==> src/rtl/gcd_dispatch.sv <==
// Request FIFO, issue sequencer and result holder in front of the gcd core.
// Optional GCD_DISPATCH_STATS_EN adds a 16-bit completed-result counter port.
module gcd_dispatch #(
  parameter int WIDTH = 8,
  parameter int DEPTH = 4
) (
  input  logic             clk_i,
  input  logic             rst_i,
  input  logic             req_valid_i,
  output logic             req_ready_o,
  input  logic [WIDTH-1:0] req_a_i,
  input  logic [WIDTH-1:0] req_b_i,
  output logic             core_valid_o,
  output logic [WIDTH-1:0] core_a_o,
  output logic [WIDTH-1:0] core_b_o,
  input  logic [WIDTH-1:0] core_gcd_i,
  input  logic             core_valid_i,
  output logic             res_valid_o,
  input  logic             res_ready_i,
  output logic [WIDTH-1:0] res_gcd_o,
  output logic             res_bypass_o
`ifdef GCD_DISPATCH_STATS_EN
  ,
  output logic [15:0]      stat_done_o
`endif
);

  localparam int PTR_W = $clog2(DEPTH);

  typedef enum logic [1:0] {
    S_IDLE  = 2'd0,
    S_ISSUE = 2'd1,
    S_WAIT  = 2'd2,
    S_RESP  = 2'd3
  } state_t;

  state_t             state_q, state_d;
  logic [WIDTH-1:0]   fifo_a [DEPTH];
  logic [WIDTH-1:0]   fifo_b [DEPTH];
  logic [PTR_W-1:0]   wr_ptr_q, rd_ptr_q;
  logic [PTR_W:0]     count_q, count_d;
  logic               ready_q;
  logic               push, pop, head_zero;
  logic [WIDTH-1:0]   head_a, head_b;
  logic [WIDTH-1:0]   core_a_q, core_b_q, res_gcd_q;
  logic               res_bypass_q;

  assign push      = req_valid_i && ready_q;
  assign head_a    = fifo_a[rd_ptr_q];
  assign head_b    = fifo_b[rd_ptr_q];
  assign head_zero = (head_a == '0) || (head_b == '0);
  assign count_d   = count_q + (PTR_W+1)'(push) - (PTR_W+1)'(pop);

  always_ff @(posedge clk_i) begin
    if (push) begin
      fifo_a[wr_ptr_q] <= req_a_i;
      fifo_b[wr_ptr_q] <= req_b_i;
    end
  end

  // Ready is a registered not-full flag, so a pop only frees space from the next cycle.
  always_ff @(posedge clk_i) begin
    if (rst_i) begin
      wr_ptr_q <= '0;
      rd_ptr_q <= '0;
      count_q  <= '0;
      ready_q  <= 1'b0;
    end else begin
      if (push) wr_ptr_q <= wr_ptr_q + PTR_W'(1);
      if (pop)  rd_ptr_q <= rd_ptr_q + PTR_W'(1);
      count_q <= count_d;
      ready_q <= (count_d != (PTR_W+1)'(DEPTH));
    end
  end

  always_comb begin
    state_d = state_q;
    pop     = 1'b0;
    case (state_q)
      S_IDLE: begin
        if (count_q != '0) begin
          pop     = 1'b1;
          state_d = head_zero ? S_RESP : S_ISSUE;
        end
      end
      S_ISSUE: state_d = S_WAIT;
      S_WAIT:  if (core_valid_i) state_d = S_RESP;
      S_RESP:  if (res_ready_i) state_d = S_IDLE;
      default: state_d = S_IDLE;
    endcase
  end

  // Zero operands never reach the core: x|0 = x and 0|0 = 0 give the gcd directly.
  always_ff @(posedge clk_i) begin
    if (rst_i) begin
      state_q      <= S_IDLE;
      core_a_q     <= '0;
      core_b_q     <= '0;
      res_gcd_q    <= '0;
      res_bypass_q <= 1'b0;
    end else begin
      state_q <= state_d;
      if (state_q == S_IDLE && pop) begin
        if (head_zero) begin
          res_gcd_q    <= head_a | head_b;
          res_bypass_q <= 1'b1;
        end else begin
          core_a_q <= head_a;
          core_b_q <= head_b;
        end
      end
      if (state_q == S_WAIT && core_valid_i) begin
        res_gcd_q    <= core_gcd_i;
        res_bypass_q <= 1'b0;
      end
    end
  end

  assign req_ready_o  = ready_q;
  assign core_valid_o = (state_q == S_ISSUE);
  assign core_a_o     = core_a_q;
  assign core_b_o     = core_b_q;
  assign res_valid_o  = (state_q == S_RESP);
  assign res_gcd_o    = res_gcd_q;
  assign res_bypass_o = res_bypass_q;

`ifdef GCD_DISPATCH_STATS_EN
  logic [15:0] stat_q;

  always_ff @(posedge clk_i) begin
    if (rst_i) stat_q <= '0;
    else if (res_valid_o && res_ready_i) stat_q <= stat_q + 16'd1;
  end

  assign stat_done_o = stat_q;
`endif

endmodule

==> config.mk <==
export PLATFORM = asap7
export DESIGN_NAME = gcd_dispatch
export DESIGN_NICKNAME = d
export VERILOG_FILES = /design/src/rtl/gcd_dispatch.sv
export SDC_FILE = /design/constraint.sdc
export NUM_CORES = 1
export LEC_CHECK = 0
export BUFFER_PORTS_ARGS = -buffer_cell BUFx2_ASAP7_75t_R
export CORE_ASPECT_RATIO = 1.25
export CORE_UTILIZATION = 57
export CORNER = BC
export CTS_CLUSTER_SIZE = 8
export DETAILED_ROUTE_END_ITERATION = 10
export PLACE_DENSITY = 0.83
export SYNTH_ARGS = -nofsm -noshare
export SYNTH_HDL_FRONTEND = slang
export SYNTH_SLANG_ARGS = --single-unit
==> constraint.sdc <==
# times in ps, capacitances in fF
create_clock -name clk_i -period 770 [get_ports clk_i]
set_input_delay 0 -clock clk_i [delete_from_list [all_inputs] [get_ports clk_i]]
set_output_delay 0 -clock clk_i [all_outputs]
set_load 0.5 [all_outputs]
== Word level (Yosys, flattened, before mapping) ==
Memories as Yosys holds them, arrays and structs flattened. A register that Yosys moved wholly into a read port is not among the register bits.
Index checks and enable logic that the tools add are counted.
Widths: inputs -> output; s select.
Storage, ports and cells
  word-level logic and storage cells: 55
  flip-flop bits (word level): 35
  output and inout port bits: 28
  input port bits: 29
  memories kept: 2
  bits in writable memories: 64
Cells by class
  reductions and logical operators: 15
  $add $sub $neg: 4
  eq/ne operators: 7
  mux-type cells: 16
  bitwise operators: 2
Memories
  fifo_a: words 4, width 8, rd ports 1, clocked after Yosys merged registers in 1, wr ports 1, RTL line 38  | logic [WIDTH-1:0] fifo_a [DEPTH];
  fifo_b: words 4, width 8, rd ports 1, clocked after Yosys merged registers in 1, wr ports 1, RTL line 39  | logic [WIDTH-1:0] fifo_b [DEPTH];
Operator list (number)
  $mux 8: 3
  $logic_not 8->1: 2
  $mux 2: 8
  $or 8x8->8: 1
  $pmux 2 s4: 1
  $reduce_and 2->1: 3
  $add 2x1->2 const B: 2
  $eq 2x2->1 const B: 2
  $mux 1: 4
  $ne 2x2->1 const B: 2
  $reduce_bool 2->1: 2
  $add 3x1->3: 1
  $logic_and 1x1->1: 3
  $ne 3x3->1 const B: 1
  $reduce_and 3->1: 1
  $reduce_bool 3->1: 1
  $sub 3x1->3: 1
  $eq 2x1->1 const B: 1
  $logic_not 2->1: 1
  $ne 2x1->1 const B: 1
  $reduce_or 2->1: 1
  $logic_or 1x1->1: 1
  $not 1->1: 1

== Logic depth before layout (Yosys ltp) ==
  word-level depth: 6
  depth in mapped cells: 10
  depth with buffers taken out: 8

== Worst setup path before layout ==
Ideal clock, no wire load.
  path kind: flip-flop to flip-flop
  from: reg count_q[1]
  to: reg ready_q (netlist: req_ready_o)
  path slack: 513.3 ps
  arrival: 241.5 ps
  stages on the path, launching flop included: 10
  clock period less this slack: 256.7 ps
  data required time: 754.9 ps
  library setup time: 15.1 ps
  buffers on the path: 2
  path through: DFFHQNx1 AND3x1 NOR2x1 BUFx2 BUFx2 NAND2x1 FAx1 XOR2x2 XNOR2x2 OA31x2
Between the ends
  cells in the longest elaborated chain, start to end: 5
  elaborated cells between the ends (all ways): 6
  classes of those cells: add/sub (2); eq/ne (1); mux (2); reduce/logical (1)
RTL lines
  start: declaration: RTL line 41  | logic [PTR_W:0] count_q, count_d;
  start signal: assignment: RTL line 71  | count_q <= count_d;
  branches (longest 3 deep; another with $add 3x1->3)
  $sub 3x1->3 *: RTL line 52  | assign count_d = count_q + (PTR_W+1)'(push) - (PTR_W+1)'(pop);
  $ne 3x3->1 *: RTL line 72  | ready_q <= (count_d != (PTR_W+1)'(DEPTH));
  end signal: assignment: RTL line 72
  end: declaration: RTL line 42  | logic ready_q;
Mark *: on every way between the ends.
A chain may end at the register's enable or synchronous reset.

==> impl_results.md <==
- Result of the run: completed
- Overall global routing resource usage: 9.449%
- Hold slack final: 2.057 ps
- Tmin final: 438.0 ps
- Total detailed-routing wirelength: 1328 um
- Mean Syn Cell Area: 0.1304 sq um
- Power share of the combinational group: 50.5%
- Floorplan die height: 14.66 um
- Largest stage delay, worst path: 109 ps
- Net count reported at finish: 716
- Post-CTS setup-driven buffer insertion count: 0
- CP startpoint kind: flip-flop
- Total of max-cap violations: 0
- Combined flip-flop and latch cell area: 29.47 sq um
- Sw power: 0.4187 mW
- CP top delay family: simple AND/OR/NAND/NOR gates
- Xor and xnor area share after synthesis: 1.318%
- Cell chain of the critical path: OA211x2 -> OR4x1 -> OR4x1 -> NAND3x2 -> AOI211x1
- Register bit count reported by yosys: 101
- Synth cell types: 29
- Clock Sink Count: 101
- Tcrit/Tclk final: 56.88%
- Antenna fix cells: 0
- Highest-count cells in the layout ignoring fill and taps: 159 x BUFx2_ASAP7_75t_R, 100 x DFFHQNx1_ASAP7_75t_R, 77 x NAND2x1_ASAP7_75t_R, 63 x INVx1_ASAP7_75t_R, 55 x NOR2x1_ASAP7_75t_R
- Routed wire length per instance: 1.696 um
- Site row count: 46
- Multi-input gate area in the final layout: 36.74 sq um
- Remaining design rule violation count: 0
- Top area cells in the synthesized netlist: DFFHQNx1_ASAP7_75t_R 40%, NAND2x1_ASAP7_75t_R 9.2%, NOR2x1_ASAP7_75t_R 6.6%, OA211x2_ASAP7_75t_R 5.3%, AO21x1_ASAP7_75t_R 4.9%
- Total placed instance area: 75.79 sq um
- CP required: 815 ps
- Drt initial violations: 161
- Number of failing hold endpoints at the final stage: 0
- Area of the placeable core: 125.4 sq um
- Clock buffer count from CTS: 9
- Post-synthesis cell area: 73.03 sq um
- FF-to-FF setup slack: 332 ps
- Startpoint of the tightest hold check path: req_a_i[2]
- Peak supply drop: 4.043 mV
- Half-perimeter wire length of the detailed placement result: 906.1 um
- Net Count, Synth: 590
- Internal power consumption: 0.6880 mW
- Number of buffers on the longest clock path: 2
- Critical path buffer and inverter count: 0
- Terminus of the critical flop-to-flop path: core_b_o[0]$_SDFFE_PP0P_
- Maximum level of the CTS H-tree: 3
- Relative slew slack: 27.27%
- Critical-path top delay cell: DFFHQNx2_ASAP7_75t_R
- P&R area growth vs syn: 16.29%
- Capturing element type of the critical path: flip-flop
- Maximum fanout count along the critical path: 64
- Final TNS setup: 0 ps
- Root buffer cell: BUFx4_ASAP7_75t_R
- Vias in the first global route: 4,819
- Static power due to leakage: 49.97 nW
- Max Fclk: 2283 MHz
- Share of Yosys cell area claimed by the top area cell type: 40.33%
- Largest net degree at the start of global routing: 65
- Vias after detailed routing: 5,190
- Most common cell after layout, fill and taps aside: BUFx2_ASAP7_75t_R
- Final instance area: 84.93 sq um
- Leftover overflow at the end of global routing: 0
- Post-synthesis share of cell area spent on and, or, nand and nor gates: 25.67%
- # port buffers: 56
- Average vias per placed instance: 6.628
- Number of failing setup endpoints in the final timing report: 0
- Share of synthesized area occupied by flip-flops and latches: 40.33%
- I/O pin count: 57
- Ratio of cells with drive above 1 in the final layout: 37.19%
- # hold bufs at CTS: 102
- Final clock skew: 3.739 ps
- R2R depth: 5
- Width of the chip: 12.12 um
- RSZ-0062 raised after global routing: no
- Slew at the pin with the worst max-slew slack: 232.7 ps
- Pins Over Slew Limit: 0
- Category of the critical setup timing path: flip-flop to flip-flop
- Share of the synthesized area in compound gates (AO/OA/AOI/OAI): 23.04%
- Antenna Nets Post-Route: 0
- First-pass GRT wire length: 2208 um
- Filler Cells Inserted: 657
- Die outline area: 177.7 sq um
- Hold-critical path endpoint: fifo_a[0][2]$_DFFE_PP_
- Clk pwr share: 10.0%
- Clock tree from TritonCTS: built
- Flop pwr share: 39.4%
- Number of cells on the worst hold path: 5
- Power per unit of standard cell area: 13,030 nW/um^2
- Combinational family with the most area after synthesis: simple AND/OR/NAND/NOR gates
- Min-Delay Path Class: input port to flip-flop
- # resized after CTS: 0
- Fraction of power spent switching nets: 37.84%
- Initial core utilization: 58.23%
- Worst-Skew Late Latency: 51 ps
- First-pass detailed-route iteration total: 4
- Adder-cell share of the synthesized area: 0.2795%
- Library cell occupying the most area in the post-synthesis netlist: DFFHQNx1_ASAP7_75t_R
- Clk pin slew, worst setup/hold paths: 23 ps
- Routability congestion estimate from global placement: 0.5542
- Cell seen most often among critical-path stages: OR4x1_ASAP7_75t_R
- Yosys synthesis warning count: 1
- Gate Count Post-Synth: 560
- Worst Path Arrival: 483 ps
logic make-up (layout without fill, tap and decap cells):
family                     Yosys count  count (layout)
and+or+nand+nor                    201             201
AOI/OAI and AO/OA                  143             143
buffers and inverters              108             239
DFF                                101             101
xor gates and xnor gates             6               6
adders and majority gates            1               1
power by group through the flow:
stage	logic (mW)	clock network (mW)	registers [mW]
2_1_floorplan	0.501	0	0.420
3_3_place_gp	0.518	0	0.444
3_5_place_dp	0.525	0	0.445
4_1_cts	0.556	0.112	0.436
5_1_grt	0.584	0.117	0.442
6_report	0.559	0.111	0.436
synthesized netlist by cell type, drive strengths merged:
library cell,number
NOR2,55
AO21,41
AO221,1
AND2,5
OAI21,1
NOR3,8
AND4,16
OR2,1
OR3,12
OA21,33
OR4,10
AND3,16
DFFHQN,101
BUF,44
OA31,1
FA,1
OA211,33
INV,64
NAND3,1
AO32,8
NAND2,77
AOI221,8
XOR2,2
XNOR2,4
AOI211,17
metrics by stage:
stage | utilization (%) | power (mW) | cells | worst slack [ps]
finish | 67.72 | 1.107 | 783 | 332.0
global route | 67.72 | 1.143 | 783 | 322.9
CTS | 67.66 | 1.104 | 782 | 350.7
detailed placement | 60.43 | 0.9708 | 664 | 350.4
global placement | 60.43 | 0.9624 | 664 | 357.1
floorplan | - | 0.9206 | 560 | 513.3
worst register-to-register path, stage delays in order, from the launching register on:
cell                  delay [ps]
DFFHQNx2_ASAP7_75t_R         109
OA211x2_ASAP7_75t_R           86
OR4x1_ASAP7_75t_R             27
OR4x1_ASAP7_75t_R             93
NAND3x2_ASAP7_75t_R           83
AOI211x1_ASAP7_75t_R          34
cell type report:
class	instances	area share [%]
flip-flops and latches	101	34.70
multi-input cells	351	43.26
inverters	64	3.313
well taps	92	3.159
clock buffers	9	1.082
clock inverters	7	0.8412
repair buffers	159	13.65
state kept, by name, indices dropped and copies added, names as in the netlist, named ones only:
name	flops
core_a_o	8
req_ready_o	1
fifo_a	32
wr_ptr_q	2
res_bypass_o	1
count_q	3
core_b_o	8
res_gcd_o	8
rd_ptr_q	2
fifo_b	32
state_q	2
routing by layer:
layer | share of wire (%) | up-vias | track usage [%] | routed length [um]
M7 | 0 | - | 0 | 0
M1 | - | 2141 | - | -
M5 | 2.9 | 0 | 2.668 | 39
M6 | 0 | 0 | 0 | 0
M3 | 53 | 223 | 20.68 | 706
M4 | 6.9 | 38 | 2.406 | 92
M2 | 37 | 2788 | 19.84 | 491
how the worst max path moves through the flow:
stage | cells after the start | to
after floorplan | 9 | req_ready_o$_SDFF_PP0_
after global placement | 5 | core_b_o[5]$_SDFFE_PP0P_
after detailed placement | 5 | core_b_o[0]$_SDFFE_PP0P_
after CTS | 5 | core_b_o[0]$_SDFFE_PP0P_
after global routing | 5 | core_a_o[0]$_SDFFE_PP0P_
final | 5 | core_b_o[0]$_SDFFE_PP0P_
No activity file was read; power rests on OpenSTA's default activity.
